==> config.mk <==
export PLATFORM = asap7
export DESIGN_NAME = gorev_sirala
export DESIGN_NICKNAME = d
export VERILOG_FILES = /design/src/rtl/gorev_sirala.sv
export SDC_FILE = /design/constraint.sdc
export NUM_CORES = 1
export LEC_CHECK = 0
export BUFFER_PORTS_ARGS = -buffer_cell BUFx2_ASAP7_75t_R
export CORE_MARGIN = 1.2
export CORE_UTILIZATION = 55
export CORNER = BC
export DETAILED_ROUTE_END_ITERATION = 16
export GPL_TIMING_DRIVEN = 0
export PLACE_DENSITY_LB_ADDON = 0.25
export SLEW_MARGIN = 20
export SYNTH_ARGS = -nofsm -noshare
export SYNTH_HDL_FRONTEND = slang
export SYNTH_SLANG_ARGS = --single-unit
==> constraint.sdc <==
# times in ps, capacitances in fF
create_clock -name clk_i -period 490 [get_ports clk_i]
set_clock_uncertainty 20 [all_clocks]
set_input_delay 73.5 -clock clk_i [delete_from_list [all_inputs] [get_ports clk_i]]
set_output_delay 73.5 -clock clk_i [all_outputs]
set_load 1 [all_outputs]
==> src/rtl/gorev_sirala.sv <==
// Task scheduler: queues task codes, starts the task unit, admits one frame of pixels per task
// and counts output beats to completion. GRV_ZAMAN_ASIMI_EN adds an idle watchdog.
`timescale 1ns/1ps
module gorev_sirala #(
  parameter int unsigned GRV_BIT       = 3,
  parameter int unsigned FIFO_DERINLIK = 4,
  parameter int unsigned PIKSEL_SAYISI = 76800,
  parameter int unsigned HIST_CIKTI    = 768,
  parameter int unsigned SAYAC_BIT     = 17,
  parameter int unsigned ZAMAN_ASIMI   = 4096
) (
  input  logic               clk_i,
  input  logic               rstn_i,
  input  logic               gorev_gecerli_i,
  input  logic [GRV_BIT-1:0] gorev_i,
  output logic               gorev_hazir_o,
  output logic               basla_o,
  output logic [GRV_BIT-1:0] gorev_o,
  input  logic               kaynak_etkin_i,
  output logic               kaynak_hazir_o,
  output logic               birim_etkin_o,
  input  logic               birim_etkin_i,
  input  logic               stal_i,
  output logic               stal_o,
  output logic               mesgul_o,
  output logic               bitti_o,
  output logic               hata_o
);

  localparam int unsigned PtrW = (FIFO_DERINLIK > 1) ? $clog2(FIFO_DERINLIK) : 1;

  // Task codes: 1 = G_SXY ... 4 = H (histogram) ... 6 = G2BW_E
  localparam logic [GRV_BIT-1:0]   GrvIlk      = GRV_BIT'(1);
  localparam logic [GRV_BIT-1:0]   GrvHist     = GRV_BIT'(4);
  localparam logic [GRV_BIT-1:0]   GrvSon      = GRV_BIT'(6);
  localparam logic [SAYAC_BIT-1:0] PikselHedef = SAYAC_BIT'(PIKSEL_SAYISI);
  localparam logic [SAYAC_BIT-1:0] HistHedef   = SAYAC_BIT'(HIST_CIKTI);
  localparam logic [SAYAC_BIT-1:0] SayBir      = SAYAC_BIT'(1);
  localparam logic [PtrW-1:0]      PtrBir      = PtrW'(1);
  localparam logic [PtrW:0]        DolBir      = (PtrW + 1)'(1);
  localparam logic [PtrW:0]        DolMax      = (PtrW + 1)'(FIFO_DERINLIK);

  typedef enum logic [2:0] {StBos, StYukle, StAkis, StBosalt, StBitti} durum_e;

  durum_e               durum_q, durum_d;
  logic [GRV_BIT-1:0]   fifo_q [FIFO_DERINLIK];
  logic [PtrW-1:0]      yaz_ptr_q, oku_ptr_q;
  logic [PtrW:0]        doluluk_q, doluluk_d;
  logic [GRV_BIT-1:0]   aktif_q, aktif_d;
  logic [SAYAC_BIT-1:0] giris_q, giris_d, cikis_q, cikis_d, hedef;
  logic                 hata_q, hata_d;
  logic                 bos, dolu, push, pop, kod_gecerli;
  logic                 giris_vurus, cikis_vurus;
  logic [GRV_BIT-1:0]   bas_kod;

`ifdef GRV_ZAMAN_ASIMI_EN
  localparam int unsigned       BekW     = $clog2(ZAMAN_ASIMI + 1);
  localparam logic [BekW-1:0]   BekSinir = BekW'(ZAMAN_ASIMI);
  localparam logic [BekW-1:0]   BekBir   = BekW'(1);
  logic [BekW-1:0]              bekle_q, bekle_d;
`endif

  assign bos         = (doluluk_q == '0);
  assign dolu        = (doluluk_q == DolMax);
  assign push        = gorev_gecerli_i && !dolu;
  assign bas_kod     = fifo_q[oku_ptr_q];
  assign kod_gecerli = (bas_kod >= GrvIlk) && (bas_kod <= GrvSon);
  assign hedef       = (aktif_q == GrvHist) ? HistHedef : PikselHedef;

  always_comb begin
    doluluk_d = doluluk_q;
    if (push && !pop)      doluluk_d = doluluk_q + DolBir;
    else if (pop && !push) doluluk_d = doluluk_q - DolBir;
  end

  always_ff @(posedge clk_i) begin
    if (push) fifo_q[yaz_ptr_q] <= gorev_i;
  end

  always_comb begin
    durum_d        = durum_q;
    aktif_d        = aktif_q;
    giris_d        = giris_q;
    cikis_d        = cikis_q;
    hata_d         = 1'b0;
    pop            = 1'b0;
    kaynak_hazir_o = 1'b0;
    giris_vurus    = 1'b0;
    cikis_vurus    = 1'b0;
`ifdef GRV_ZAMAN_ASIMI_EN
    bekle_d        = '0;
`endif
    unique case (durum_q)
      StBos, StBitti: begin
        // Stall holds the queue head; a stalled BITTI still ends after one cycle.
        durum_d = StBos;
        if (!stal_i && !bos) begin
          pop = 1'b1;
          if (kod_gecerli) begin
            aktif_d = bas_kod;
            durum_d = StYukle;
          end else begin
            hata_d = 1'b1;
          end
        end
      end
      StYukle: begin
        giris_d = '0;
        cikis_d = '0;
        if (!stal_i) durum_d = StAkis;
      end
      StAkis, StBosalt: begin
        kaynak_hazir_o = (durum_q == StAkis) && !stal_i && (giris_q < PikselHedef);
        giris_vurus    = kaynak_etkin_i && kaynak_hazir_o;
        cikis_vurus    = birim_etkin_i && !stal_i && (cikis_q < hedef);
        if (giris_vurus) giris_d = giris_q + SayBir;
        if (cikis_vurus) cikis_d = cikis_q + SayBir;
        if (cikis_d == hedef) begin
          durum_d = StBitti;
        end else if ((durum_q == StAkis) && (giris_d == PikselHedef)) begin
          durum_d = StBosalt;
        end
`ifdef GRV_ZAMAN_ASIMI_EN
        if (stal_i)                          bekle_d = bekle_q;
        else if (giris_vurus || cikis_vurus) bekle_d = '0;
        else                                 bekle_d = bekle_q + BekBir;
        if (!stal_i && (bekle_d == BekSinir) && (durum_d != StBitti)) begin
          hata_d  = 1'b1;
          durum_d = StBos;
        end
`endif
      end
      default: durum_d = StBos;
    endcase
  end

  always_ff @(posedge clk_i or negedge rstn_i) begin
    if (!rstn_i) begin
      durum_q   <= StBos;
      yaz_ptr_q <= '0;
      oku_ptr_q <= '0;
      doluluk_q <= '0;
      aktif_q   <= '0;
      giris_q   <= '0;
      cikis_q   <= '0;
      hata_q    <= 1'b0;
`ifdef GRV_ZAMAN_ASIMI_EN
      bekle_q   <= '0;
`endif
    end else begin
      durum_q   <= durum_d;
      doluluk_q <= doluluk_d;
      aktif_q   <= aktif_d;
      giris_q   <= giris_d;
      cikis_q   <= cikis_d;
      hata_q    <= hata_d;
      if (push) yaz_ptr_q <= yaz_ptr_q + PtrBir;
      if (pop)  oku_ptr_q <= oku_ptr_q + PtrBir;
`ifdef GRV_ZAMAN_ASIMI_EN
      bekle_q   <= bekle_d;
`endif
    end
  end

  assign gorev_hazir_o = !dolu;
  assign basla_o       = (durum_q == StYukle);
  assign gorev_o       = aktif_q;
  assign birim_etkin_o = giris_vurus;
  assign stal_o        = stal_i;
  assign mesgul_o      = (durum_q != StBos);
  assign bitti_o       = (durum_q == StBitti);
  assign hata_o        = hata_q;

endmodule

Word-level counts from Yosys, hierarchy flattened
Memories as Yosys holds them, arrays and structs flattened.
Index checks and enable logic that the tools add are counted.
Word-level totals
  register bits: 48
  bits in writable memories: 12
  output and inout bits: 11
  logic and storage cells: 78
  memories: 1
Operators by class
  add/sub/neg operators: 6
  order comparisons: 4
  eq/ne operators: 10
  mux-type cells: 24
  reductions and logical operators: 25
Memory list
  fifo_q: depth 4, width 3, read ports 1, clocked after memory_dff 0, write ports 1, line 46  | logic [GRV_BIT-1:0] fifo_q [FIFO_DERINLIK];
Operator list (count)
  2-to-1 mux 17 bit: 5
  case mux 17 bit (2 select lines): 2
  adder 17 x 1 -> 17 bit (second input constant): 2
  == test 17 bit: 1
  == test 17 bit (second input constant): 1
  less-than comparator 17 bit: 1
  less-than comparator 17 bit (second input constant): 1
  2-to-1 mux 3 bit: 5
  logical AND 1 bit: 11
  2-to-1 mux 1 bit: 11
  == test 3 bit (second input constant): 3
  case mux 3 bit (3 select lines): 1
  == test 3 x 2 -> 1 bit (second input constant): 2
  logical NOT 3 bit: 2
  logical NOT 1 bit: 5
  adder 2 x 1 -> 2 bit (second input constant): 2
  nonzero test 2 bit: 2
  OR reduction 2 bit: 2
  adder 3 x 1 -> 3 bit (second input constant): 1
  == test 3 x 1 -> 1 bit (second input constant): 1
  >= comparator 3 x 1 -> 1 bit (second input constant): 1
  less-or-equal comparator 3 bit (second input constant): 1
  != test 3 bit (second input constant): 1
  AND reduction 3 bit: 1
  4 further kinds: 4

Depth between registers and ports, before layout
  depth after elaboration: 11
  mapped depth: 10
  depth with buffers taken out: 8

Least setup slack after synthesis
Ideal clock, no wire load.
  kind: input port to flip-flop
  start: input stal_i
  end: register durum_q[0]
  library setup time: 15.2 ps
  data arrival time: 287.9 ps
  data required time: 454.8 ps
  setup slack: 167.0 ps
  cell stages on the path: 8
  buffers on the path: 1
  path through: OR5x1 > OR5x1 > BUFx3 > OR5x1 > XNOR2x1 > OR5x1 > OA211x2 > AOI22x1
On the way
  longest elaborated chain between the ends: 10
  elaborated cells between the ends (all ways): 20
  those cells by class: 4 x eq/ne; 7 x mux; 9 x reduce/logical
Ends and longest elaborated chain
  start: declaration: line 23  | input logic stal_i,
  logical NOT 1 bit: line 97, 113, 115
  logical AND 1 bit (2 in series): line 113  | kaynak_hazir_o = (durum_q == StAkis) && !stal_i && (giris_q < PikselHedef);
  logical AND 1 bit: line 114  | giris_vurus = kaynak_etkin_i && kaynak_hazir_o;
  2-to-1 mux 17 bit: line 116  | if (giris_vurus) giris_d = giris_q + SayBir;
  2-to-1 mux 17 bit: line 93  | unique case (durum_q)
  == test 17 bit: line 120  | end else if ((durum_q == StAkis) && (giris_d == PikselHedef)) begin
  logical AND 1 bit: line 120
  != test 3 bit (no source line)
  AND reduction 2 bit (no source line)
  end signal: assignment: line 139  | durum_q <= StBos;
  end signal: assignment: line 151  | durum_q <= durum_d;
  end: declaration: line 45  | durum_e durum_q, durum_d;
Parallel ways exist; a longest one is shown, timed or not. The select of a mux whose other input is x is not followed.
A chain may end at the register's enable or synchronous reset.

Worst setup path after layout
  start: register giris_q[14]
  end: register durum_q[0]
On the way
  longest elaborated chain between the ends: 9
  elaborated cells between the ends (all ways): 10
  those cells by class: 1 x add/sub; 1 x order compare; 2 x eq/ne; 2 x mux; 4 x reduce/logical
Ends and longest elaborated chain
  start: declaration: line 50  | logic [SAYAC_BIT-1:0] giris_q, giris_d, cikis_q, cikis_d, hedef;
  start signal: assignment: line 154  | giris_q <= giris_d;
  less-than comparator 17 bit: line 113
  logical AND 1 bit: line 113
  logical AND 1 bit: line 114
  2-to-1 mux 17 bit *: line 116
  2-to-1 mux 17 bit *: line 93
  == test 17 bit *: line 120
  logical AND 1 bit *: line 120
  != test 3 bit (no source line) *
  AND reduction 2 bit (no source line) *
Every way passes the cells marked *; elsewhere a longest branch is shown, timed or not. The select of a mux whose other input is x is not followed.

==> summary.txt <==
GRT
  – First-pass GRT wire length: 1800 um
  – Total grt overflow: 0
  – GRT Util Overall: 0.0881
  – Vias in the first global route: 3880
  – Largest net degree at the start of global routing: 49

Clocking
  – Worst skew pair latency: 48 ps
  – TritonCTS Buffers: 9
  – Clock transition at the registers of the reported paths: 29 ps
  – CTS tree: built
  – H-tree lvl count: 3
  – Hold_buf cts: 0
  – Clock root buffer master: BUFx2
  – Resize count post-CTS: 0
  – Setup bufs post-CTS: 0
  – Clock Path Buffers: 2
  – Clock sinks: 60

Run
  – MaxCap Viol Count: 0

Timing
  – Hold slack: 17.2 ps
  – RSZ-0062 raised after global routing: false
  – Final Slew Violations: 0
  – Worst Tran Pin Value: 159 ps
  – Period utilisation layout: 0.682
  – Final setup TNS: 0 ps
  – Setup violators final: 0
  – Fmax: 2990 MHz
  – Clock period minus worst slack: 334 ps
  – Final Hold Viols: 0
  – Headroom to the max-slew limit: 0.503

Floorplanning
  – Total core area: 97.6 sq um
  – Die Y: 12.5 um
  – Die area: 157 sq um
  – Num rows: 36
  – Starting density of the core: 0.579
  – Ports: 20
  – Die W: 12.5 um

Placement
  – Placement Cell Area: 62.0 sq um
  – Port Buffers: 19
  – DP HPWL: 788 um
  – Gpl congestion: 0.543

Critical path
  – Reg2Reg Launch Point: giris_q[14]
  – Setup slack, reg-to-reg: 156 ps
  – Crit path launch type: flip-flop
  – Reg2Reg Capture Point: durum_q[0]
  – CP Data Required Time: 503 ps
  – Setup CP Type: reg2reg
  – R2R cell count: 10
  – CP endpoint kind: flip-flop
  – Worst Path Arrival: 347 ps
  – Worst Path Max Fanout: 8

Routing
  – M4 wire len: 134 um
  – DRT iter0 DRCs: 96
  – M2 wire length: 398 um
  – Via count: 4235
  – DRT Pass-1 Iters: 4
  – Routed len/inst: 1.87 um
  – DRT Wirelength: 1090 um
  – Post-route DRC: 0
  – M3 wire length: 542 um
  – Routed Antenna Nets: 0
  – Vias per inst: 7.26

Cells and area
  – Area of the multi-input gates: 30.8 sq um
  – Layout cell share with drive strength beyond 1: 0.243
  – Antenna cells: 0
  – Post-route design area: 63.4 sq um
  – Final net count: 515
  – Final Core Density: 0.649
  – Filler instances: 543
  – Area grow syn2layout: 12.2%
  – Register area: 21.7 sq um

Hold path
  – Worst Hold Path Cells: 2
  – Worst Hold Path EP: durum_q[1]
  – Worst Hold Class: in2reg
  – Hold path startpoint: stal_i

Synthesis
  – Warning count from the yosys run: 1
  – Yosys reg bits: 60
  – Register area share after synthesis: 0.384
  – Syn Inst Count: 429
  – Syn Std Cell Area: 56.5 sq um
  – Synth cell types: 38
  – Avg Cell Area, Syn: 0.132 sq um

Power
  – Static leakage: 0.0377 uW
  – Maximum vdd drop: 2300 uV
  – Pwr/cell area: 7220 nW/um^2

Run status
  – Status: finished, final reports clean
[critical path, stage by stage, from the launching register on]
cell         delay (ps)
DFFASRHQNx1          46
BUFx6f               17
AOI21x1               8
OR5x1                44
OR5x1                35
BUFx3                19
OR5x1                45
XNOR2x1              21
OR5x1                29
OA211x2              24
AOI22x1              10
[cell usage in the layout, fill, tap and decap left out, types with 2 or more instances in the layout]
cell type,Yosys,routed
AO21x1,53,53
INVx1,48,48
DFFASRHQNx1,48,48
TIEHIx1,1,48
BUFx2,18,46
NAND2x1,29,29
NOR2x1,28,28
AND3x1,27,27
OR3x1,20,20
OA21x2,17,17
OAI21x1,14,14
XNOR2x2,14,14
OR4x1,13,13
AOI21x1,12,12
OA211x2,12,12
DFFHQNx1,12,12
OR2x2,11,11
AND4x1,7,7
AND2x2,6,6
OR5x1,5,5
AND5x1,5,5
OAI22x1,5,5
AOI211x1,3,3
AO32x1,3,3
BUFx4f,1,2
BUFx6f,2,2
NOR3x1,2,2
OA22x2,2,2
NAND3x1,2,2
INVx3,0,2
INVx6,0,2
INVx5,0,2
[cells in the mapped netlist, drive strengths merged]
cell type  count  area, sq um
NOR2          28         2.45
AO21          53         4.64
OA21          17         1.74
TIEHI          1       0.0437
AO31           1        0.233
AO32           3        0.350
BUF           22         1.81
NAND3          2        0.321
OR4           13         1.33
OR2           11        0.962
NOR3           2        0.321
OA31           1        0.219
XOR2           1        0.160
AOI21         12         1.40
AND2           6        0.525
OR5            5        0.583
XNOR2         15         2.42
NAND2         29         2.54
OA22           2        0.292
INV           48         2.10
AO221          1        0.146
AO211          1        0.233
AND4           7        0.714
AOI22          1        0.146
OAI22          5        0.729
AND5           5        0.583
OA33           1        0.146
AND3          27         2.36
DFFHQN        12         3.50
OAI21         14         1.63
DFFASRHQN     48         18.2
AOI211         3        0.525
OR3           20         1.75
OA211         12         1.40
[stage by stage]
stage	instances	setup WS (ps)	power, uW
final	583	156	457
after floorplan	476	167	324
after CTS	583	156	458
after detailed placement	567	134	340
after global placement	567	135	338
after global routing	583	148	472
[how the worst max path moves through the flow]
stage                startpoint         end  slack, ps  depth (start not counted)
CTS                 giris_q[14]  durum_q[0]        156                         10
floorplan                stal_i  durum_q[0]        167                          8
detailed placement       stal_i  durum_q[0]        134                          9
finish              giris_q[14]  durum_q[0]        156                         10
global route        giris_q[14]  durum_q[0]        148                         10
global placement         stal_i  durum_q[0]        135                          9
[logic make-up after synthesis]
group                     share of synthesized area
and+or+nand+nor                               0.256
AOI/OAI and AO/OA                             0.245
buffers and inverters                        0.0692
DFF                                           0.384
xor gates and xnor gates                     0.0457
other                                      0.000774
[metal layers]
layer / part of all wire / track usage / vias to the layer above
M4: 0.12 / 0.0200 / 16
M6: 0 / 0 / 0
M7: 0 / 0 / -
M2: 0.36 / 0.209 / 2308
M5: 0.014 / 0.0198 / 0
M3: 0.50 / 0.180 / 303
M1: - / - / 1608
[flip-flops by register name (all words and copies together), names as in the netlist]
signal / flops
cikis_q: 17
giris_q: 17
fifo_q: 12
doluluk_q: 3
durum_q: 3
gorev_o: 3
oku_ptr_q: 2
yaz_ptr_q: 2
hata_o: 1
[power breakdown]
| part | total [uW] | internal (uW) | switching (uW) |
|---|---|---|---|
| Sequential | 214 | 191 | 23.7 |
| Clock | 121 | 39.2 | 82.1 |
| Combinational | 122 | 62.2 | 59.5 |
[cell type report]
type                            instances  share of cell area
Sequential cell                        60               0.342
Multi-Input combinational cell        298               0.487
Clock inverter                          6             0.00920
Inverter                               48              0.0331
Tap cell                               72              0.0331
Clock buffer                           10              0.0122
Tie cell                               48              0.0331
Timing Repair Buffer                   19              0.0219
Buffer                                 22              0.0285
No activity file was read; power rests on OpenSTA's default activity.
